The PDK used here is ASAP7 with modified .lib files: the timing, capacitance and power values were changed, while the .lef, .gds and wire RC files are unchanged. All results below are for the modified .lib, and differ from what the original PDK gives.

File: src/rtl/i2c_pkg.sv
`default_nettype none
// ============================================================================
// Module      : i2c_pkg
// Description : Shared types and constants for the I2C command sequencer.
// Revision    : 1.0 - initial release
// ============================================================================
package i2c_pkg;

    typedef enum logic [2:0] {
        IDLE    = 3'd0,
        LOAD    = 3'd1,
        START   = 3'd2,
        BUSY    = 3'd3,
        DONE    = 3'd4,
        RECOVER = 3'd5
    } state_e;

    localparam logic [7:0] RST_REG_NONE    = 8'h00;
    localparam logic [7:0] RST_REG_START   = 8'h02;
    localparam logic [7:0] RST_REG_RECOVER = 8'hFF;

    // Shared phase counter; wide enough for the largest allowed timeout.
    localparam int CNT_W = 20;

    typedef struct packed {
        logic       slave;
        logic [6:0] addr;
        logic       rw;
    } cmd_entry_t;

    localparam int CMD_W = $bits(cmd_entry_t);

    function automatic logic [7:0] cntrl_of(input cmd_entry_t e);
        return {e.addr, e.rw};
    endfunction

endpackage
`default_nettype wire

File: src/rtl/i2c_cmd_sequencer_if.sv
`default_nettype none
// ============================================================================
// Module      : i2c_cmd_sequencer_if
// Description : Host command valid/ready channel into the I2C command sequencer.
// Revision    : 1.0 - initial release
// ============================================================================
interface i2c_cmd_sequencer_if;
    logic       cmd_valid;
    logic       cmd_ready;
    logic [6:0] cmd_addr;
    logic       cmd_rw;
    logic       cmd_slave;

    modport master (
        output cmd_valid,
        output cmd_addr,
        output cmd_rw,
        output cmd_slave,
        input  cmd_ready
    );

    modport slave (
        input  cmd_valid,
        input  cmd_addr,
        input  cmd_rw,
        input  cmd_slave,
        output cmd_ready
    );
endinterface
`default_nettype wire

File: src/rtl/i2c_cmd_fifo.sv
`default_nettype none
// ============================================================================
// Module      : i2c_cmd_fifo
// Description : Synchronous power-of-two FIFO with full/empty/level status.
// Revision    : 1.0 - initial release
// ============================================================================
module i2c_cmd_fifo #(
    parameter int DEPTH = 4,
    parameter int WIDTH = 9
) (
    input  wire logic                   clk,
    input  wire logic                   rst,
    input  wire logic                   push_i,
    input  wire logic                   pop_i,
    input  wire logic [WIDTH-1:0]       wdata_i,
    output logic      [WIDTH-1:0]       rdata_o,
    output logic                        full_o,
    output logic                        empty_o,
    output logic      [$clog2(DEPTH):0] level_o
);
    localparam int AW = $clog2(DEPTH);
    localparam logic [AW:0] C_FULL = (AW + 1)'(DEPTH);

    logic [WIDTH-1:0] mem_q [DEPTH];
    logic [AW-1:0]    wr_ptr_q;
    logic [AW-1:0]    rd_ptr_q;
    logic [AW:0]      level_q;
    logic             w_push;
    logic             w_pop;

    assign full_o  = (level_q == C_FULL);
    assign empty_o = (level_q == '0);
    assign level_o = level_q;
    assign rdata_o = mem_q[rd_ptr_q];
    assign w_push  = push_i && !full_o;
    assign w_pop   = pop_i && !empty_o;

    always_ff @(posedge clk) begin
        if (w_push) begin
            mem_q[wr_ptr_q] <= wdata_i;
        end
    end

    // Pointers are exactly AW bits wide, so increment wraps modulo DEPTH.
    always_ff @(posedge clk or posedge rst) begin
        if (rst) begin
            wr_ptr_q <= '0;
            rd_ptr_q <= '0;
            level_q  <= '0;
        end else begin
            if (w_push) begin
                wr_ptr_q <= wr_ptr_q + 1'b1;
            end
            if (w_pop) begin
                rd_ptr_q <= rd_ptr_q + 1'b1;
            end
            if (w_push && !w_pop) begin
                level_q <= level_q + 1'b1;
            end else if (w_pop && !w_push) begin
                level_q <= level_q - 1'b1;
            end
        end
    end
endmodule
`default_nettype wire

File: src/rtl/i2c_cmd_sequencer.sv
`default_nettype none
// ============================================================================
// Module      : i2c_cmd_sequencer
// Description : Buffers host I2C commands, strobes the module, watches the bus
//               for STOP and recovers on timeout. Optional I2C_SEQ_STATS_EN
//               adds saturating done/err counters.
// Revision    : 1.0 - initial release
// ============================================================================
module i2c_cmd_sequencer
    import i2c_pkg::*;
#(
    parameter int FIFO_DEPTH  = 4,
    parameter int TIMEOUT_CYC = 65535,
    parameter int RECOVER_CYC = 16,
    parameter int START_CYC   = 4
) (
    input  wire logic                          clk,
    input  wire logic                          rst,
    i2c_cmd_sequencer_if.slave                 cmd,
    input  wire logic                          scl_mon,
    input  wire logic                          sda_mon,
    output logic                               select_,
    output logic      [7:0]                    cntrl_reg,
    output logic      [7:0]                    rst_reg,
    output logic                               busy,
    output logic                               done,
    output logic                               err,
    output logic      [$clog2(FIFO_DEPTH):0]   fifo_level
`ifdef I2C_SEQ_STATS_EN
    ,
    output logic      [15:0]                   stat_done_cnt,
    output logic      [15:0]                   stat_err_cnt
`endif
);
    localparam logic [CNT_W-1:0] C_START_LAST   = CNT_W'(START_CYC - 1);
    localparam logic [CNT_W-1:0] C_TIMEOUT_LAST = CNT_W'(TIMEOUT_CYC - 1);
    localparam logic [CNT_W-1:0] C_RECOVER_LAST = CNT_W'(RECOVER_CYC - 1);

    // Bus monitor: flops reset high so an idle bus never looks like an edge.
    logic scl_s1_q, scl_s2_q;
    logic sda_s1_q, sda_s2_q, sda_s3_q;
    logic w_stop, w_start;

    always_ff @(posedge clk or posedge rst) begin
        if (rst) begin
            scl_s1_q <= 1'b1;
            scl_s2_q <= 1'b1;
            sda_s1_q <= 1'b1;
            sda_s2_q <= 1'b1;
            sda_s3_q <= 1'b1;
        end else begin
            scl_s1_q <= scl_mon;
            scl_s2_q <= scl_s1_q;
            sda_s1_q <= sda_mon;
            sda_s2_q <= sda_s1_q;
            sda_s3_q <= sda_s2_q;
        end
    end

    assign w_stop  = scl_s2_q && sda_s2_q && !sda_s3_q;
    assign w_start = scl_s2_q && !sda_s2_q && sda_s3_q;

    cmd_entry_t w_push_entry;
    cmd_entry_t w_fifo_rdata;
    logic       w_fifo_full;
    logic       w_fifo_empty;
    logic       w_fifo_pop;

    assign w_push_entry  = {cmd.cmd_slave, cmd.cmd_addr, cmd.cmd_rw};
    assign cmd.cmd_ready = !w_fifo_full;

    i2c_cmd_fifo #(
        .DEPTH (FIFO_DEPTH),
        .WIDTH (CMD_W)
    ) u_fifo (
        .clk     (clk),
        .rst     (rst),
        .push_i  (cmd.cmd_valid),
        .pop_i   (w_fifo_pop),
        .wdata_i (w_push_entry),
        .rdata_o (w_fifo_rdata),
        .full_o  (w_fifo_full),
        .empty_o (w_fifo_empty),
        .level_o (fifo_level)
    );

    state_e           state_q, state_d;
    logic [CNT_W-1:0] cnt_q, cnt_d;
    cmd_entry_t       entry_q, entry_d;
    logic [7:0]       cntrl_q, cntrl_d;
    logic             select_q, select_d;

    always_ff @(posedge clk or posedge rst) begin
        if (rst) begin
            state_q  <= IDLE;
            cnt_q    <= '0;
            entry_q  <= '0;
            cntrl_q  <= 8'h00;
            select_q <= 1'b1;
        end else begin
            state_q  <= state_d;
            cnt_q    <= cnt_d;
            entry_q  <= entry_d;
            cntrl_q  <= cntrl_d;
            select_q <= select_d;
        end
    end

    always_comb begin
        state_d    = state_q;
        cnt_d      = cnt_q + 1'b1;
        entry_d    = entry_q;
        cntrl_d    = cntrl_q;
        select_d   = select_q;
        w_fifo_pop = 1'b0;
        rst_reg    = RST_REG_NONE;
        busy       = (state_q != IDLE);
        done       = 1'b0;
        err        = 1'b0;
        unique case (state_q)
            IDLE: begin
                cnt_d = '0;
                if (!w_fifo_empty) begin
                    w_fifo_pop = 1'b1;
                    entry_d    = w_fifo_rdata;
                    state_d    = LOAD;
                end
            end
            LOAD: begin
                cnt_d    = '0;
                cntrl_d  = cntrl_of(entry_q);
                select_d = entry_q.slave;
                state_d  = START;
            end
            START: begin
                rst_reg = RST_REG_START;
                if (cnt_q == C_START_LAST) begin
                    cnt_d   = '0;
                    state_d = BUSY;
                end
            end
            BUSY: begin
                // STOP outranks both a repeated START and the timeout.
                if (w_stop) begin
                    cnt_d   = '0;
                    state_d = DONE;
                end else if (w_start) begin
                    cnt_d = '0;
                end else if (cnt_q == C_TIMEOUT_LAST) begin
                    cnt_d    = '0;
                    select_d = 1'b1;
                    state_d  = RECOVER;
                end
            end
            DONE: begin
                done    = 1'b1;
                cnt_d   = '0;
                state_d = IDLE;
            end
            RECOVER: begin
                rst_reg = RST_REG_RECOVER;
                err     = (cnt_q == '0);
                if (cnt_q == C_RECOVER_LAST) begin
                    cnt_d   = '0;
                    state_d = IDLE;
                end
            end
            default: begin
                cnt_d   = '0;
                state_d = IDLE;
            end
        endcase
    end

    assign cntrl_reg = cntrl_q;
    assign select_   = select_q;

`ifdef I2C_SEQ_STATS_EN
    logic [15:0] stat_done_q;
    logic [15:0] stat_err_q;

    always_ff @(posedge clk or posedge rst) begin
        if (rst) begin
            stat_done_q <= '0;
            stat_err_q  <= '0;
        end else begin
            if (done && (stat_done_q != 16'hFFFF)) begin
                stat_done_q <= stat_done_q + 16'd1;
            end
            if (err && (stat_err_q != 16'hFFFF)) begin
                stat_err_q <= stat_err_q + 16'd1;
            end
        end
    end

    assign stat_done_cnt = stat_done_q;
    assign stat_err_cnt  = stat_err_q;
`endif
endmodule
`default_nettype wire

File: src/flat_wrapper.sv
// flat-port wrapper written by rule: the top's interface ports become plain ports
module i2c_cmd_sequencer_flat import i2c_pkg::*;
#(
    parameter int FIFO_DEPTH  = 4,
    parameter int TIMEOUT_CYC = 65535,
    parameter int RECOVER_CYC = 16,
    parameter int START_CYC   = 4
)
  (clk, rst, scl_mon, sda_mon, select_, cntrl_reg, rst_reg, busy, done, err, fifo_level, cmd_cmd_valid, cmd_cmd_addr, cmd_cmd_rw, cmd_cmd_slave, cmd_cmd_ready);
  i2c_cmd_sequencer_if cmd_i ();
  input  wire logic clk;
  input  wire logic rst;
  input  wire logic scl_mon;
  input  wire logic sda_mon;
  output logic select_;
  output logic      [7:0] cntrl_reg;
  output logic      [7:0] rst_reg;
  output logic busy;
  output logic done;
  output logic err;
  output logic      [$clog2(FIFO_DEPTH):0] fifo_level;
  input wire logic [$bits(cmd_i.cmd_valid)-1:0] cmd_cmd_valid;
  input wire logic [$bits(cmd_i.cmd_addr)-1:0] cmd_cmd_addr;
  input wire logic [$bits(cmd_i.cmd_rw)-1:0] cmd_cmd_rw;
  input wire logic [$bits(cmd_i.cmd_slave)-1:0] cmd_cmd_slave;
  output wire logic [$bits(cmd_i.cmd_ready)-1:0] cmd_cmd_ready;
  assign cmd_i.cmd_valid = cmd_cmd_valid;
  assign cmd_i.cmd_addr = cmd_cmd_addr;
  assign cmd_i.cmd_rw = cmd_cmd_rw;
  assign cmd_i.cmd_slave = cmd_cmd_slave;
  assign cmd_cmd_ready = cmd_i.cmd_ready;
  i2c_cmd_sequencer #(.FIFO_DEPTH(FIFO_DEPTH), .TIMEOUT_CYC(TIMEOUT_CYC), .RECOVER_CYC(RECOVER_CYC), .START_CYC(START_CYC)) u_core (.clk(clk), .rst(rst), .cmd(cmd_i), .scl_mon(scl_mon), .sda_mon(sda_mon), .select_(select_), .cntrl_reg(cntrl_reg), .rst_reg(rst_reg), .busy(busy), .done(done), .err(err), .fifo_level(fifo_level));
endmodule
File: config.mk
export PLATFORM = asap7
export DESIGN_NAME = i2c_cmd_sequencer_flat
export DESIGN_NICKNAME = d
export VERILOG_FILES = /design/src/rtl/i2c_pkg.sv /design/src/rtl/i2c_cmd_sequencer_if.sv /design/src/rtl/i2c_cmd_fifo.sv /design/src/rtl/i2c_cmd_sequencer.sv /design/src/flat_wrapper.sv
export SDC_FILE = /design/constraint.sdc
export NUM_CORES = 1
export LEC_CHECK = 0
export ABC_AREA = 0
export BC_NLDM_LIB_FILES = /design/modified/asap7sc7p5t_AO_RVT_FF_nldm_211120.lib /design/modified/asap7sc7p5t_INVBUF_RVT_FF_nldm_220122.lib /design/modified/asap7sc7p5t_OA_RVT_FF_nldm_211120.lib /design/modified/asap7sc7p5t_SIMPLE_RVT_FF_nldm_211120.lib /design/modified/asap7sc7p5t_SEQ_RVT_FF_nldm_220123.lib
export BUFFER_PORTS_ARGS = -buffer_cell BUFx2_ASAP7_75t_R
export CAP_MARGIN = 20
export CORE_ASPECT_RATIO = 0.8
export CORE_MARGIN = 0.5
export CORE_UTILIZATION = 45
export CORNER = BC
export DETAILED_ROUTE_END_ITERATION = 12
export PLACE_DENSITY = 0.73
export REMOVE_ABC_BUFFERS = 1
export SLEW_MARGIN = 10
export SYNTH_ARGS = -nofsm -noshare
export SYNTH_HDL_FRONTEND = slang
export SYNTH_SLANG_ARGS = --single-unit
File: constraint.sdc
# times in ps, capacitances in fF
create_clock -name clk -period 188 [get_ports clk]
set_input_delay 9.4 -clock clk [delete_from_list [all_inputs] [get_ports clk]]
set_output_delay 9.4 -clock clk [all_outputs]
set_load 10 [all_outputs]
File: asap7_excerpts/config.mk
# Some lines of asap7/config.mk
# A value set with ?= is a default, which the design's own settings replace.
export DONT_USE_CELLS          = *x1p*_ASAP7* *xp*_ASAP7*
export DONT_USE_CELLS          += SDF* ICG*
export IO_PLACER_H             ?= M4
export IO_PLACER_V             ?= M5
export PLACE_DENSITY ?= 0.60
export MIN_ROUTING_LAYER       ?= M2
export MIN_CLK_ROUTING_LAYER   ?= M4
export MAX_ROUTING_LAYER       ?= M7
File: asap7_excerpts/tech.lef
# Some lines of asap7/lef/asap7_tech_1x_201209.lef
LAYER M2
  TYPE ROUTING ;
  DIRECTION HORIZONTAL ;
  WIDTH 0.018 ;
  PITCH 0.045 0.036 ;
END M2
LAYER M3
  TYPE ROUTING ;
  DIRECTION VERTICAL ;
  PITCH 0.036 ;
  WIDTH 0.018 ;
END M3
LAYER M4
  TYPE ROUTING ;
  DIRECTION HORIZONTAL ;
  PITCH 0.048 ;
  WIDTH 0.024 ;
END M4
LAYER M5
  TYPE ROUTING ;
  DIRECTION VERTICAL ;
  PITCH 0.048 ;
  WIDTH 0.024 ;
END M5
LAYER M6
  TYPE ROUTING ;
  DIRECTION HORIZONTAL ;
  PITCH 0.064 ;
  WIDTH 0.032 ;
END M6
LAYER M7
  TYPE ROUTING ;
  DIRECTION VERTICAL ;
  PITCH 0.064 ;
  WIDTH 0.032 ;
  TYPE ROUTING ;
  DIRECTION VERTICAL ;
END M7
# Some lines of asap7/lef/asap7sc7p5t_28_R_1x_220121a.lef
SITE asap7sc7p5t
  CLASS CORE ;
  SIZE 0.054 BY 0.270 ;
END asap7sc7p5t
File: asap7_excerpts/setRC.tcl
# Some lines of asap7/setRC.tcl
# kohm/um and fF/um, for estimates until the routed wires are extracted.
set_layer_rc -layer M2 -resistance 4.62311E-02 -capacitance 1.84542E-01
set_layer_rc -layer M3 -resistance 3.63251E-02 -capacitance 1.53955E-01
set_layer_rc -layer M4 -resistance 2.03083E-02 -capacitance 1.89434E-01
set_layer_rc -layer M5 -resistance 1.93005E-02 -capacitance 1.71593E-01
set_layer_rc -layer M6 -resistance 1.18619E-02 -capacitance 1.76146E-01
set_layer_rc -layer M7 -resistance 1.25311E-02 -capacitance 1.47030E-01
set_wire_rc -signal -resistance 3.23151E-02 -capacitance 1.73323E-01
set_wire_rc -clock -resistance 5.13971E-02 -capacitance 1.44549E-01
File: asap7_excerpts/modified/cells.lib
/* modified .lib (not the original values) */
/* An excerpt, not the whole library; the values are the modified ones that the flow read. It holds,
   for a selection of cell families, the type with the most total area after synthesis (run 1). Some
   cells of the worst setup path after layout (run 1) are included. Delay tables are given for some
   arcs of that path, cut to the rows and columns near its slews and loads. The other tables are
   samples, cut to their first index points. All files have the units and conditions of the first.
   Everything else is left out. */
/* /design/modified/asap7sc7p5t_AO_RVT_FF_nldm_211120.lib (modified) */
library (asap7sc7p5t_AO_RVT_FF_nldm_211120) {
  delay_model : table_lookup;
  capacitive_load_unit (1,ff);
  leakage_power_unit : "1pW";
  time_unit : "1ps";
  voltage_unit : "1V";
  input_threshold_pct_fall : 50;
  input_threshold_pct_rise : 50;
  nom_voltage : 0.77;
  output_threshold_pct_fall : 50;
  output_threshold_pct_rise : 50;
  slew_lower_threshold_pct_fall : 10;
  slew_lower_threshold_pct_rise : 10;
  slew_upper_threshold_pct_fall : 90;
  slew_upper_threshold_pct_rise : 90;
  lu_table_template (delay_template_7x7_x1) {
    variable_1 : input_net_transition;
    variable_2 : total_output_net_capacitance;
  }
  power_lut_template (power_template_7x7_x1) {
    variable_1 : input_transition_time;
    variable_2 : total_output_net_capacitance;
  }
  cell (AO21x1_ASAP7_75t_R) {
    area : 0.08748;
    leakage_power () {
      value : 97.598;
    }
    pin (Y) {
      direction : output;
      function : "(A1 * A2) + (B)";
      timing () {
        related_pin : "A1";
        timing_sense : positive_unate;
        timing_type : combinational;
        cell_rise (delay_template_7x7_x1) {
          index_1 ("5, 10");
          index_2 ("0.72, 1.44");
          values ( \
            "7.87552, 9.32838", \
            "8.43629, 9.89152" \
          );
        }
      }
      internal_power () {
        related_pin : "B";
        when : "(!A1 * !A2)";
        rise_power (power_template_7x7_x1) {
          index_1 ("5, 10, 20");
          index_2 ("0.72, 1.44, 2.88");
          values ( \
            "0.0884397, 0.0926003, 0.0962085", \
            "0.0841932, 0.0876168, 0.0913514", \
            "0.0817068, 0.0848102, 0.0887543" \
          );
        }
      }
    }
    pin (A1) {
      direction : input;
      capacitance : 0.527007;
      rise_capacitance : 0.527007;
      fall_capacitance : 0.519857;
    }
    pin (A2) {
      direction : input;
      capacitance : 0.539047;
      rise_capacitance : 0.539047;
      fall_capacitance : 0.538901;
    }
    pin (B) {
      direction : input;
      capacitance : 0.539294;
      rise_capacitance : 0.532795;
      fall_capacitance : 0.539294;
    }
  }
}
/* /design/modified/asap7sc7p5t_INVBUF_RVT_FF_nldm_220122.lib (modified) */
library (asap7sc7p5t_INVBUF_RVT_FF_nldm_211120) {
  lu_table_template (delay_template_7x7_x1) {
    variable_1 : input_net_transition;
    variable_2 : total_output_net_capacitance;
  }
  cell (BUFx2_ASAP7_75t_R) {
    area : 0.0729;
    leakage_power () {
      value : 52.1872;
    }
    pin (Y) {
      direction : output;
      function : "A";
      timing () {
        related_pin : "A";
        timing_sense : positive_unate;
        timing_type : combinational;
        cell_rise (delay_template_7x7_x1) {
          index_1 ("5, 10");
          index_2 ("5.76, 11.52");
          values ( \
            "15.7825, 22.1457", \
            "17.0441, 23.4062" \
          );
        }
      }
    }
    pin (A) {
      direction : input;
      capacitance : 0.594353;
      rise_capacitance : 0.594353;
      fall_capacitance : 0.594007;
    }
  }
  cell (INVx1_ASAP7_75t_R) {
    area : 0.04374;
    leakage_power () {
      value : 26.4191;
    }
    pin (Y) {
      direction : output;
      function : "!A";
      timing () {
        related_pin : "A";
        timing_sense : negative_unate;
        timing_type : combinational;
        cell_fall (delay_template_7x7_x1) {
          index_1 ("10, 20, 40");
          index_2 ("1.44, 2.88");
          values ( \
            "7.61924, 10.9149", \
            "9.75379, 13.7845", \
            "12.496, 17.9465" \
          );
        }
      }
    }
    pin (A) {
      direction : input;
      capacitance : 0.608507;
      rise_capacitance : 0.608473;
      fall_capacitance : 0.608507;
    }
  }
  cell (INVx2_ASAP7_75t_R) {
    area : 0.05832;
    pin (Y) {
      direction : output;
      function : "!A";
      timing () {
        related_pin : "A";
        timing_sense : negative_unate;
        timing_type : combinational;
        cell_rise (delay_template_7x7_x1) {
          index_1 ("10, 20, 40");
          index_2 ("1.44, 2.88, 5.76, 11.52");
          values ( \
            "6.02635, 8.1881, 11.8372, 19.1653", \
            "7.92859, 10.8124, 15.2053, 22.5301", \
            "10.5389, 14.3531, 20.3137, 29.1297" \
          );
        }
      }
    }
    pin (A) {
      direction : input;
      capacitance : 1.1752;
      rise_capacitance : 1.17435;
      fall_capacitance : 1.1752;
    }
  }
}
/* /design/modified/asap7sc7p5t_OA_RVT_FF_nldm_211120.lib (modified) */
library (asap7sc7p5t_OA_RVT_FF_nldm_211120) {
  lu_table_template (delay_template_7x7_x1) {
    variable_1 : input_net_transition;
    variable_2 : total_output_net_capacitance;
  }
  cell (OA21x2_ASAP7_75t_R) {
    area : 0.10206;
    leakage_power () {
      value : 145.623;
    }
    pin (Y) {
      direction : output;
      function : "(A1 * B) + (A2 * B)";
      timing () {
        related_pin : "A1";
        timing_sense : positive_unate;
        timing_type : combinational;
        cell_rise (delay_template_7x7_x1) {
          index_1 ("5, 10");
          index_2 ("1.44, 2.88, 5.76");
          values ( \
            "9.46806, 11, 13.624", \
            "10.3528, 11.885, 14.507" \
          );
        }
      }
    }
    pin (A1) {
      direction : input;
      capacitance : 0.760579;
      rise_capacitance : 0.750448;
      fall_capacitance : 0.760579;
    }
    pin (A2) {
      direction : input;
      capacitance : 0.797643;
      rise_capacitance : 0.797643;
      fall_capacitance : 0.797558;
    }
    pin (B) {
      direction : input;
      capacitance : 0.782675;
      rise_capacitance : 0.782675;
      fall_capacitance : 0.77398;
    }
  }
}
/* /design/modified/asap7sc7p5t_SIMPLE_RVT_FF_nldm_211120.lib (modified) */
library (asap7sc7p5t_SIMPLE_RVT_FF_nldm_250407) {
  lu_table_template (delay_template_7x7) {
    variable_1 : input_net_transition;
    variable_2 : total_output_net_capacitance;
  }
  power_lut_template (power_template_7x7) {
    variable_1 : input_transition_time;
    variable_2 : total_output_net_capacitance;
  }
  cell (AND3x1_ASAP7_75t_R) {
    area : 0.08748;
    cell_leakage_power : 42.5583;
    leakage_power () {
      value : 42.5583;
    }
    pin (Y) {
      direction : output;
      function : "(A * B * C)";
    }
    pin (A) {
      direction : input;
      capacitance : 0.56839;
      rise_capacitance : 0.567607;
      fall_capacitance : 0.56839;
    }
    pin (B) {
      direction : input;
      capacitance : 0.532829;
      rise_capacitance : 0.532829;
      fall_capacitance : 0.52311;
    }
    pin (C) {
      direction : input;
      capacitance : 0.561513;
      rise_capacitance : 0.561513;
      fall_capacitance : 0.551126;
    }
  }
  cell (AND5x1_ASAP7_75t_R) {
    area : 0.11664;
    pin (Y) {
      direction : output;
      function : "(A * B * C * D * E)";
      timing () {
        related_pin : "C";
        timing_sense : positive_unate;
        timing_type : combinational;
        cell_rise (delay_template_7x7) {
          index_1 ("10, 20");
          index_2 ("5.76, 11.52, 23.04");
          values ( \
            "33.4457, 45.8638, 69.631", \
            "34.6634, 47.0757, 70.8569" \
          );
        }
      }
    }
    pin (A) {
      direction : input;
      capacitance : 0.492229;
      rise_capacitance : 0.490605;
      fall_capacitance : 0.492229;
    }
    pin (B) {
      direction : input;
      capacitance : 0.453304;
      rise_capacitance : 0.453304;
      fall_capacitance : 0.44449;
    }
    pin (C) {
      direction : input;
      capacitance : 0.452075;
      rise_capacitance : 0.452075;
      fall_capacitance : 0.442475;
    }
    pin (D) {
      direction : input;
      capacitance : 0.451794;
      rise_capacitance : 0.451794;
      fall_capacitance : 0.441669;
    }
    pin (E) {
      direction : input;
      capacitance : 0.487552;
      rise_capacitance : 0.487552;
      fall_capacitance : 0.47667;
    }
  }
  cell (NAND2x1_ASAP7_75t_R) {
    area : 0.08748;
    cell_leakage_power : 71.5623;
    leakage_power () {
      value : 71.5623;
    }
    pin (Y) {
      direction : output;
      function : "(!A) + (!B)";
      timing () {
        related_pin : "A";
        timing_sense : negative_unate;
        timing_type : combinational;
        cell_rise (delay_template_7x7) {
          index_1 ("5, 10");
          index_2 ("0.72, 1.44, 2.88");
          values ( \
            "5.66111, 7.12276, 9.96399", \
            "6.85761, 8.32799, 11.1886" \
          );
        }
      }
    }
    pin (A) {
      direction : input;
      capacitance : 0.992662;
      rise_capacitance : 0.992662;
      fall_capacitance : 0.961685;
    }
    pin (B) {
      direction : input;
      capacitance : 0.994106;
      rise_capacitance : 0.992625;
      fall_capacitance : 0.994106;
    }
  }
  cell (NOR2x1_ASAP7_75t_R) {
    area : 0.08748;
    cell_leakage_power : 36.2396;
    leakage_power () {
      value : 36.2396;
    }
    pin (Y) {
      direction : output;
      function : "(!A * !B)";
      timing () {
        related_pin : "A";
        timing_sense : negative_unate;
        timing_type : combinational;
        cell_rise (delay_template_7x7) {
          index_1 ("5, 10");
          index_2 ("0.72, 1.44, 2.88");
          values ( \
            "6.10934, 7.81028, 11.1371", \
            "7.20671, 8.96194, 12.3054" \
          );
        }
      }
      internal_power () {
        related_pin : "B";
        rise_power (power_template_7x7) {
          index_1 ("5, 10, 20");
          index_2 ("0.72, 1.44, 2.88");
          values ( \
            "0.437083, 0.447184, 0.455308", \
            "0.425852, 0.434229, 0.445268", \
            "0.423868, 0.428118, 0.435158" \
          );
        }
      }
    }
    pin (A) {
      direction : input;
      capacitance : 1.23107;
      rise_capacitance : 1.18961;
      fall_capacitance : 1.23107;
    }
    pin (B) {
      direction : input;
      capacitance : 1.24773;
      rise_capacitance : 1.24773;
      fall_capacitance : 1.24552;
    }
  }
  cell (OR3x1_ASAP7_75t_R) {
    area : 0.08748;
    cell_leakage_power : 46.5963;
    leakage_power () {
      value : 46.5963;
    }
    pin (Y) {
      direction : output;
      function : "(A) + (B) + (C)";
      timing () {
        related_pin : "C";
        timing_sense : positive_unate;
        timing_type : combinational;
        cell_fall (delay_template_7x7) {
          index_1 ("10, 20");
          index_2 ("2.88, 5.76");
          values ( \
            "19.2198, 24.3903", \
            "20.4048, 25.5798" \
          );
        }
      }
    }
    pin (A) {
      direction : input;
      capacitance : 0.627547;
      rise_capacitance : 0.627547;
      fall_capacitance : 0.626368;
    }
    pin (B) {
      direction : input;
      capacitance : 0.58866;
      rise_capacitance : 0.577402;
      fall_capacitance : 0.58866;
    }
    pin (C) {
      direction : input;
      capacitance : 0.620417;
      rise_capacitance : 0.607836;
      fall_capacitance : 0.620417;
    }
  }
  cell (TIEHIx1_ASAP7_75t_R) {
    area : 0.04374;
    cell_leakage_power : 0.864846;
    leakage_power () {
      value : 0.864846;
    }
    pin (H) {
      direction : output;
      function : "1";
    }
  }
  cell (XNOR2x2_ASAP7_75t_R) {
    area : 0.16038;
    cell_leakage_power : 166.714;
    leakage_power () {
      value : 166.714;
    }
    pin (Y) {
      direction : output;
      function : "(A * B) + (!A * !B)";
      timing () {
        related_pin : "A";
        timing_sense : non_unate;
        timing_type : combinational;
        cell_rise (delay_template_7x7) {
          index_1 ("5, 10, 20");
          index_2 ("1.44, 2.88");
          values ( \
            "10.9897, 12.1914", \
            "11.6021, 12.8067", \
            "12.6738, 13.8769" \
          );
        }
      }
    }
    pin (A) {
      direction : input;
      capacitance : 1.12553;
      rise_capacitance : 1.11886;
      fall_capacitance : 1.12553;
    }
    pin (B) {
      direction : input;
      capacitance : 1.05491;
      rise_capacitance : 1.05491;
      fall_capacitance : 0.954946;
    }
  }
}
/* /design/modified/asap7sc7p5t_SEQ_RVT_FF_nldm_220123.lib (modified) */
library (asap7sc7p5t_SEQ_RVT_FF_nldm_220123) {
  lu_table_template (delay_template_7x7) {
    variable_1 : input_net_transition;
    variable_2 : total_output_net_capacitance;
  }
  power_lut_template (passive_power_template_7x1) {
    variable_1 : input_transition_time;
  }
  cell (DFFASRHQNx1_ASAP7_75t_R) {
    area : 0.37908;
    leakage_power () {
      value : 122.029;
    }
    pin (QN) {
      direction : output;
      function : "IQN";
      timing () {
        related_pin : "CLK";
        timing_sense : non_unate;
        timing_type : rising_edge;
        cell_rise (delay_template_7x7) {
          index_1 ("5, 10, 20");
          index_2 ("1.44, 2.88, 5.76");
          values ( \
            "27.5235, 31.4877, 38.0687", \
            "28.5607, 32.5267, 39.1064", \
            "30.4023, 34.3679, 40.9497" \
          );
        }
      }
    }
    pin (CLK) {
      direction : input;
      capacitance : 0.452837;
      rise_capacitance : 0.452837;
      fall_capacitance : 0.452662;
      internal_power () {
        when : "(!D * !RESETN * !SETN * !QN)";
        rise_power (passive_power_template_7x1) {
          index_1 ("5, 10");
          values ( \
            "0.18063, 0.178016" \
          );
        }
      }
    }
    pin (D) {
      direction : input;
      capacitance : 0.561086;
      rise_capacitance : 0.561086;
      fall_capacitance : 0.55846;
    }
    pin (RESETN) {
      direction : input;
      capacitance : 0.722618;
      rise_capacitance : 0.722618;
      fall_capacitance : 0.720273;
    }
    pin (SETN) {
      direction : input;
      capacitance : 1.04801;
      rise_capacitance : 1.0459;
      fall_capacitance : 1.04801;
    }
    ff (IQN,IQNN) {
      clear : "!SETN";
      clocked_on : "CLK";
      next_state : "!D";
      preset : "!RESETN";
    }
  }
}
(results with the modified .lib)
Cells and area after synthesis (run 1), for the excerpt's cell types
- cells by type (library cell ; count ; total area (µm²)):
    DFFASRHQNx1 ; 53 ; 20.091
    NOR2x1 ; 50 ; 4.374
    AO21x1 ; 44 ; 3.849
    NAND2x1 ; 34 ; 2.974
    AND3x1 ; 25 ; 2.187
    INVx1 ; 36 ; 1.575
    BUFx2 ; 21 ; 1.531
    OA21x2 ; 14 ; 1.429
    OR3x1 ; 15 ; 1.312
    XNOR2x2 ; 7 ; 1.123
    AND5x1 ; 1 ; 0.117
    INVx2 ; 1 ; 0.058
    TIEHIx1 ; 1 ; 0.044
    other types (22) ; 125 ; 20.645
    all cells ; 427 ; 61.309

Slew, load and delay along the final worst setup path (run 1)
With extracted wires. A load is pins plus wire; the timer also models wire resistance, so a delay can differ from the table's value at that load.
- kind: register to output
- launch clock arrival: 38.3 ps
- arc by arc (library cell ; arc ; edges ; wire delay to the input (ps) ; input slew (ps) ; fanout ; load (fF) ; arc delay (ps)):
    DFFASRHQNx1 ; CLK->QN ; rise->rise ; 0.0 ; 15.1 ; 6 ; 3.99 ; 35.9
    INVx1 ; A->Y ; rise->fall ; 0.1 ; 23.6 ; 3 ; 2.33 ; 12.8
    OR3x1 ; C->Y ; fall->fall ; 0.1 ; 16.5 ; 3 ; 3.70 ; 21.1
    INVx2 ; A->Y ; fall->rise ; 0.6 ; 17.3 ; 8 ; 5.07 ; 13.1
    AND5x1 ; C->Y ; rise->rise ; 0.4 ; 18.5 ; 1 ; 0.66 ; 23.5
    BUFx2 ; A->Y ; rise->rise ; 0.1 ; 9.2 ; 1 ; 10.08 ; 21.2
- data arrival time: 168.0 ps
- data required time: 178.6 ps
- path slack: 10.6 ps

(results with the modified .lib)
==> flow_metrics.tcl, run 1 <==
set metrics [dict create \
    syn_inst 427 \
    synthTopCellsByCount "53 x DFFASRHQNx1, 50 x NOR2x1, 44 x AO21x1, 36 x DFFHQNx1, 36 x INVx1" \
    grt_usage 0.0814 \
    cp-end-kind "output port" \
    io_buffers 37 \
    num_io_pins 38 \
    p_per_area_mw_per_mm2 38400 \
    largest_reg_flops 36 \
    crit_required_ps 179 \
    drtIter0Drc 76 \
    regToRegSetupSlack_ps 18 \
    clk_latency_ps 40 \
    fp.dieArea_um2 161 \
    drtAntennaViolNets 0 \
    ir_drop_uv 8970 \
    finish.utilization 0.544 \
    cts_tree "done" \
    synth_ff_type "DFFASRHQNx1" \
    stdcell_area_um2 72.4 \
    grt_max_degree 28 \
    synth_largest_area_cell "DFFASRHQNx1" \
    timing.rr.start "u_core.cnt_q[4]$_DFF_PP0_" \
    cp_slowest_cell "DFFASRHQNx1" \
    core_um2 133 \
    synth-xor-area-share 0.0288 \
    place_area_um2 67.2 \
    synth-seq-cells 89 \
    htree_levels 3 \
    path_clk_slew_ps 16 \
    crit_arrival_ps 168 \
    hold_violations 0 \
    outcome "completed" \
    critical_path.max_fanout 8 \
    cp_slowest_stage_delay_ps 36 \
    routed_wl_um 1010 \
    grt_overflow_total 0 \
    drv_cap 0 \
    worstSetupPathType "reg2out" \
    yosysWarnings 1 \
    dpl.hpwl_um 693 \
    grt_pass1_wl_um 1700 \
    core.rowCount 38 \
    path_cells "INVx1 > OR3x1 > INVx2 > AND5x1 > BUFx2" \
    start_util 0.461 \
    path_delay_family "buffers and inverters" \
    fin_nets 569 \
    finalClockSkew_ps 2.92 \
    diodes 0 \
    vias_per_cell 6.29 \
    die-width_um 14.1 \
    min_from "cmd_cmd_slave" \
    top_register "u_core.u_fifo.mem_q" \
    drc 0 \
    min_period_over_period 0.944 \
    clock-sinks 89 \
    netlist.area_leader.share 0.328 \
    syn_area_um2 61.3 \
    synth_compound_area_frac 0.151 \
    cts-root-buf "BUFx4" \
    path_buf_inv 3 \
    tightest_slew_ps 110 \
    synth_area_per_cell_um2 0.144 \
    slew_viol_final 0 \
    synth_cell_type_count 35 \
    synth.most_common_cell "DFFASRHQNx1" \
    final.min_clock_period_ps 177 \
    ys_seq_area_frac 0.499 \
    power_uw 2780 \
    synthAdderAreaFrac 0 \
    async_flop_share 0.596 \
    cp-start-kind "register" \
    wl_per_cell_um 1.59 \
    rsz0062_at_grt "no" \
    min_path_type "in2reg" \
    first_pass_iters 4 \
    synth_comb_area_leader "simple AND/OR/NAND/NOR gates" \
    gp_congestion 0.548 \
    first_global_vias 3827 \
    setup.worst_path.start "u_core.state_q[1]$_DFFE_PP0P_" \
    syn_to_final_growth_pct 18.0 \
    die_y_um 11.4 \
    leakage_uw 0.0287 \
    finalSetupViolations 0 \
    ys_top_cells_by_area "DFFASRHQNx1 33%, DFFHQNx1 17%, NOR2x1 7.1%" \
    cts_buffers 9 \
    layout-drive-gt1-share 0.316 \
    clockBufferDepth 2 \
    largestRegisters "u_core.u_fifo.mem_q x36, u_core.cnt_q x20, u_core.entry_q x9" \
    synth-simple-area-share 0.256 \
    max_slew_margin 0.657 \
    max_freq_mhz 5640 \
    vias 4000 \
]
[per-stage QoR]
| stage | TNS, ps | hold WS [ps] | setup slack [ps] | instances |
|---|---|---|---|---|
| 3_3_place_gp | 0 | 11.5 | 26.0 | 576 |
| 6_report | 0 | 2.65 | 10.6 | 636 |
| 4_1_cts | 0 | 0.249 | 3.17 | 635 |
| 5_1_grt | 0 | 0.690 | 3.20 | 636 |
| 2_1_floorplan | -598 | 2.62 | -131 | 451 |
| 3_5_place_dp | 0 | 11.5 | 23.2 | 576 |
[routing by layer]
metal	wire, um	part of all wire	track usage	vias to the layer above
M1	-	-	-	1612
M2	426	0.42	0.196	2180
M3	479	0.47	0.155	174
M4	72	0.071	0.0264	34
M5	32	0.032	0.0255	0
M6	0	0	0	0
M7	0	0	0	-
[final cells by class]
cell class	instances	area [um2]
clock inverter	5	0.685
fill	697	60.6
inverter	37	1.65
multi-input combinational	272	26.7
clock buffer	11	1.22
tie	53	2.32
sequential	89	30.6
timing repair buffer	93	6.95
tap	76	2.22
[cells by family after synthesis]
family / Yosys count
xor+xnor: 11
other cells: 1
buf+inv: 65
compound gates: 90
flops: 89
simple gates: 171
[worst reg2reg max path, stage by stage (launching register included)]
cell and delay [ps]:
DFFASRHQNx1 38, OR5x1 31, INVx1 8, AND3x1 20
NOR2x1 16, AO21x1 31, AND2x2 22
[cell usage in the layout, fill, tap and decap left out, types with 2 or more instances in the layout]
master,Yosys,routed
OR4x1,4,4
BUFx2,21,82
BUFx3,4,12
AND3x1,25,25
AND2x2,17,17
AND4x1,7,7
DFFHQNx1,36,36
AOI22x1,2,2
AND2x4,2,2
OAI21x1,7,7
OA211x2,8,8
AO21x1,44,44
TIEHIx1,1,53
OR3x1,15,15
NAND2x1,34,34
INVx3,0,2
OR3x4,4,4
INVx1,36,35
OA21x2,14,14
AOI21x1,7,7
XNOR2x2,7,7
DFFASRHQNx1,53,53
OR2x2,6,6
XOR2x2,4,4
BUFx4,0,9
AO221x1,7,7
NOR2x1,50,50
INVx2,1,2
[path summary, 6_finish.rpt]
kind / cells past startpoint / end
min in group asynchronous: 3 / u_core.entry_q[8]$_DFFE_PP0P_
setup / recovery: 5 / err
setup reg to reg: 6 / u_core.cnt_q[17]$_DFF_PP0_
hold reg to reg: 1 / u_core.scl_s2_q$_DFF_PP1_
max in group asynchronous: 4 / u_core.u_fifo.rd_ptr_q[1]$_DFFE_PP0P_
hold / removal: 4 / u_core.u_fifo.mem_q[1][8]$_DFFE_PP_
[power by group]
group	switching, uW	internal (uW)
Clock	239	164
Sequential	226	599
Combinational	935	613
Total	1400	1380
[repair_timing]
item,CTS,global route
hold buffers,43,1
endpoints found under the hold margin,42,2
endpoints found under the setup margin,0,1
setup buffers,0,0
resized for setup,0,1
No activity file was read; power rests on OpenSTA's default activity.
==> run 2: changes to the inputs <==
CTS_BUF_LIST = BUFx8_ASAP7_75t_R BUFx16f_ASAP7_75t_R   (was unset)
(results with the modified .lib)
==> flow_metrics.tcl, run 2 (synthesis results as in run 1) <==
set metrics [dict create \
    cp_slowest_cell "DFFASRHQNx1" \
    wl_m2_um 429 \
    grt_overflow_total 0 \
    crit_required_ps 179 \
    drtIter0Drc 106 \
    drc 0 \
    routed_wl_um 1010 \
    htree_levels 3 \
    timing.rr.start "u_core.cnt_q[4]$_DFF_PP0_" \
    critical_path.max_fanout 8 \
    fin_nets 550 \
    rsz0062_at_grt "no" \
    cp_slowest_stage_delay_ps 35 \
    cts_buffers 9 \
    diodes 0 \
    regToRegSetupSlack_ps 19 \
    setup.worst_path.start "u_core.state_q[1]$_DFFE_PP0P_" \
    leakage_uw 0.0284 \
    max_freq_mhz 5590 \
    final.min_clock_period_ps 179 \
    min_path_type "in2reg" \
    clk_latency_ps 35 \
    largest_reg_flops 36 \
    vias_per_cell 6.38 \
    layout_common_cells "62 x BUFx2, 53 x DFFASRHQNx1, 53 x TIEHIx1" \
    crit_arrival_ps 169 \
    endpoint "err" \
    io_buffers 37 \
    largestRegisters "u_core.u_fifo.mem_q x36, u_core.cnt_q x20, u_core.entry_q x9" \
    timing.rr.end "u_core.cnt_q[17]$_DFF_PP0_" \
    wl_m4_um 63 \
    max_slew_margin 0.656 \
    route.m3.wl_um 486 \
    first_global_vias 3763 \
    core.rowCount 38 \
    cp-start-kind "register" \
    worstSetupPathType "reg2out" \
    drv_cap 0 \
    syn_to_final_growth_pct 16.5 \
    r2r_cells 6 \
    drtAntennaViolNets 0 \
    path_cells "INVx1 > OR3x1 > INVx1 > AND5x1 > BUFx2" \
    cts_tree "done" \
    finish.utilization 0.537 \
    min_path_cells 5 \
    slew_viol_final 0 \
    top_register "u_core.u_fifo.mem_q" \
    cp-end-kind "output port" \
    outcome "completed" \
    num_io_pins 38 \
    fp.dieArea_um2 161 \
    stdcell_area_um2 71.4 \
    finalSetupViolations 0 \
    die-width_um 14.1 \
    layout_setup_ws_ps 9.16 \
    grt_usage 0.0810 \
    crit_top_cell "INVx1" \
    min_period_over_period 0.951 \
    wl_per_cell_um 1.63 \
    finalClockSkew_ps 3.23 \
    grt_pass1_wl_um 1680 \
    gp_congestion 0.548 \
    layout_commonest_cell "BUFx2" \
    die_y_um 11.4 \
    p_per_area_mw_per_mm2 39300 \
    first_pass_iters 3 \
    clock-sinks 89 \
    path_clk_slew_ps 11 \
    dpl.hpwl_um 693 \
    tightest_slew_ps 110 \
    place_area_um2 67.2 \
    vias 3938 \
    hold_violations 0 \
    grt_max_degree 28 \
    ir_drop_uv 10200 \
    cts-root-buf "BUFx8" \
    layout-drive-gt1-share 0.288 \
    dp_slack_ps 23.2 \
    clockBufferDepth 2 \
    core_um2 133 \
    start_util 0.461 \
]
==> run 2: cell types whose count changed in the layout (fill, tap and decap cells not counted), sizes merged <==
| cell | delta |
|---|---|
| BUF | -21 |
| INV | +2 |
==> run 2: power by group <==
group | switching [uW] | internal, uW | total (uW)
clock network | 249 | 223 | 472
logic | 926 | 582 | 1510
registers | 226 | 601 | 827
==> run 2: worst max-delay path, delay by kind of cell (launching register included) <==
family                 cells  cell delay (ps)
AND/OR/NAND/NOR            2               45
flip-flops                 1               35
buffers and inverters      3               53
==> run 2: metrics by stage <==
step | cells | hold slack (ps) | setup TNS [ps] | total power (uW)
finish | 617 | 1.65 | 0 | 2810
global route | 617 | 0.792 | 0 | 2930
CTS | 617 | 1.74 | 0 | 2820
detailed placement | 576 | 11.5 | 0 | 2330
global placement | 576 | 11.5 | 0 | 2310
floorplan | 451 | 2.62 | -598 | 2080
==> run 2: how the worst min path moves through the flow <==
stage | startpoint | end | slack [ps]
after detailed placement | scl_mon | u_core.scl_s1_q$_DFF_PP1_ | 12
after CTS | cmd_cmd_rw | u_core.u_fifo.mem_q[3][0]$_DFFE_PP_ | 2
after global placement | sda_mon | u_core.sda_s1_q$_DFF_PP1_ | 12
after floorplan | scl_mon | u_core.scl_s1_q$_DFF_PP1_ | 3
final | cmd_cmd_rw | u_core.u_fifo.mem_q[3][0]$_DFFE_PP_ | 2
after global routing | cmd_cmd_rw | u_core.u_fifo.mem_q[3][0]$_DFFE_PP_ | 0.8
==> run 2: cell type report <==
| class | instances | area (um2) |
|---|---|---|
| Clock buffer | 9 | 1.57 |
| Clock inverter | 7 | 0.802 |
| Fill cell | 695 | 61.5 |
| Inverter | 37 | 1.63 |
| Multi-Input combinational cell | 272 | 26.7 |
| Sequential cell | 89 | 30.6 |
| Tap cell | 76 | 2.22 |
| Tie cell | 53 | 2.32 |
| Timing Repair Buffer | 74 | 5.57 |
==> run 2: per-layer routing <==
layer / vias up / global-route usage / share of wire
M7: - / 0 / 0
M6: 0 / 0 / 0
M5: 0 / 0.0258 / 0.028
M4: 31 / 0.0277 / 0.063
M3: 169 / 0.154 / 0.48
M2: 2164 / 0.193 / 0.43
M1: 1574 / - / -
==> run 2: repair_timing <==
action                                 4_1_cts  5_1_grt
hold buffers                                25        0
endpoints found under the hold margin       41        0
setup buffers                                0        0
gates resized for setup                      0        0
==> run 3: changes to the inputs <==
PLACE_DENSITY = unset   (was 0.73)
(results with the modified .lib)
==> flow_metrics.tcl, run 3 (synthesis results as in run 1) <==
set metrics [dict create \
    cts_buffers 9 \
    m3_usage 0.148 \
    die_y_um 11.4 \
    crit_arrival_ps 168 \
    p_per_area_mw_per_mm2 39100 \
    grt_use_m4 0.0322 \
    routed_wl_um 992 \
    cts-root-buf "BUFx8" \
    place_area_um2 67.1 \
    min_path_type "in2reg" \
    max_freq_mhz 5650 \
    die-width_um 14.1 \
    setup.worst_path.start "u_core.state_q[1]$_DFFE_PP0P_" \
    layout_common_cells "63 x BUFx2, 53 x DFFASRHQNx1, 53 x TIEHIx1" \
    pwr-share-seq 0.303 \
    clk_latency_ps 34 \
    vias 3946 \
    first_pass_iters 2 \
    dpl.cell_count 575 \
    top_register "u_core.u_fifo.mem_q" \
    combPwrFrac 0.534 \
    switchingPower_uw 1360 \
    clockBufferDepth 2 \
    rsz0062_at_grt "no" \
    first_global_vias 3703 \
    finalClockSkew_ps 2.40 \
    num_io_pins 38 \
    drtAntennaViolNets 0 \
    timing.rr.start "u_core.state_q[2]$_DFFE_PP0P_" \
    start_util 0.461 \
    grt_overflow_total 0 \
    outcome "completed" \
    finish.utilization 0.534 \
    fp.dieArea_um2 161 \
    cp-start-kind "register" \
    final.min_clock_period_ps 177 \
    postCtsResizedCells 0 \
    grt_usage 0.0810 \
    drv_cap 0 \
    grt_max_degree 22 \
    htree_levels 3 \
    clock-sinks 89 \
    min_period_over_period 0.942 \
    leakage_uw 0.0282 \
    grt_pass1_wl_um 1680 \
    gp_congestion 0.529 \
    fin_nets 550 \
    core.rowCount 38 \
    layout_commonest_cell "BUFx2" \
    crit_required_ps 179 \
    stdcell_count 617 \
    hold_violations 0 \
    slew_viol_final 0 \
    cts_setup_buffers 0 \
    cp-end-kind "output port" \
    drc 0 \
    largestRegisters "u_core.u_fifo.mem_q x36, u_core.cnt_q x20, u_core.entry_q x9" \
    whs_ps 3.07 \
    syn_to_final_growth_pct 15.9 \
    layout-drive-gt1-share 0.281 \
    tightest_slew_ps 102 \
    worstSetupPathType "reg2out" \
    largest_reg_flops 36 \
    m2_usage 0.201 \
    drtIter0Drc 76 \
    grt_most_used_layer "M2" \
    finalSetupViolations 0 \
    wl_per_cell_um 1.61 \
    path_clk_slew_ps 11 \
    ir_drop_uv 8770 \
    min_from "cmd_cmd_rw" \
    dpl.hpwl_um 681 \
    critical_path.max_fanout 8 \
    diodes 0 \
    vias_per_cell 6.40 \
    max_slew_margin 0.682 \
    io_buffers 37 \
    p_int_uw 1420 \
    stdcell_area_um2 71.1 \
    p_clk_frac 0.163 \
    core_um2 133 \
    cts_tree "done" \
    switching_share 0.490 \
]
==> run 3: cell types whose count changed in the layout (fill, tap and decap cells not counted), sizes merged <==
| cell | before | now |
|---|---|---|
| CKINVDC | 1 | 0 |
| BUF | 83 | 84 |
==> run 3: path summary, 6_finish.rpt <==
check / depth (start not counted) / slack [ps] / to
max: 5 / 11 / err
min: 5 / 3 / u_core.u_fifo.mem_q[3][0]$_DFFE_PP_
max reg2reg: 6 / 19 / u_core.cnt_q[18]$_DFF_PP0_
min reg2reg: 1 / 22 / u_core.scl_s2_q$_DFF_PP1_
max in group asynchronous: 4 / 127 / u_core.cntrl_reg[7]$_DFFE_PP0P_
min in group asynchronous: 3 / 8 / u_core.state_q[1]$_DFFE_PP0P_
==> run 3: layout make-up <==
type,instances,area [um2]
Tie cell,53,2.32
Clock buffer,10,1.75
Sequential cell,89,30.6
Inverter,37,1.63
Fill cell,717,61.9
Multi-Input combinational cell,272,26.7
Clock inverter,6,0.277
Tap cell,76,2.22
Timing Repair Buffer,74,5.55
==> run 3: critical path, stage by stage (launching register included) <==
cell and delay [ps]:
DFFASRHQNx1 35, INVx1 13, OR3x1 20, INVx1 19, AND5x1 25, BUFx2 21
==> run 3: power by group through the flow <==
stage / Combinational (uW) / Sequential, uW / Clock [uW]
after global routing: 1560 / 863 / 486
after floorplan: 1240 / 849 / 0
after global placement: 1470 / 848 / 0
final: 1480 / 843 / 454
after detailed placement: 1480 / 851 / 0
after CTS: 1490 / 845 / 463
==> run 3: metal layers <==
metal,part of all wire,wire length [um]
M5,0.023,23
M4,0.054,54
M3,0.46,459
M2,0.46,454
M6,0,0
M7,0,0
==> run 3: through the flow <==
stage / total power, uW / worst slack (ps) / TNS (ps)
floorplan: 2080 / -131 / -598
finish: 2780 / 10.9 / 0
detailed placement: 2330 / 23.7 / 0
global placement: 2320 / 25.3 / 0
CTS: 2800 / 11.2 / 0
global route: 2910 / 5.23 / 0
==> run 3: repair_timing <==
| item | CTS | global route |
|---|---|---|
| hold endpoints to repair | 42 | 0 |
| hold buffers | 26 | 0 |
| setup endpoints to repair | 0 | 0 |
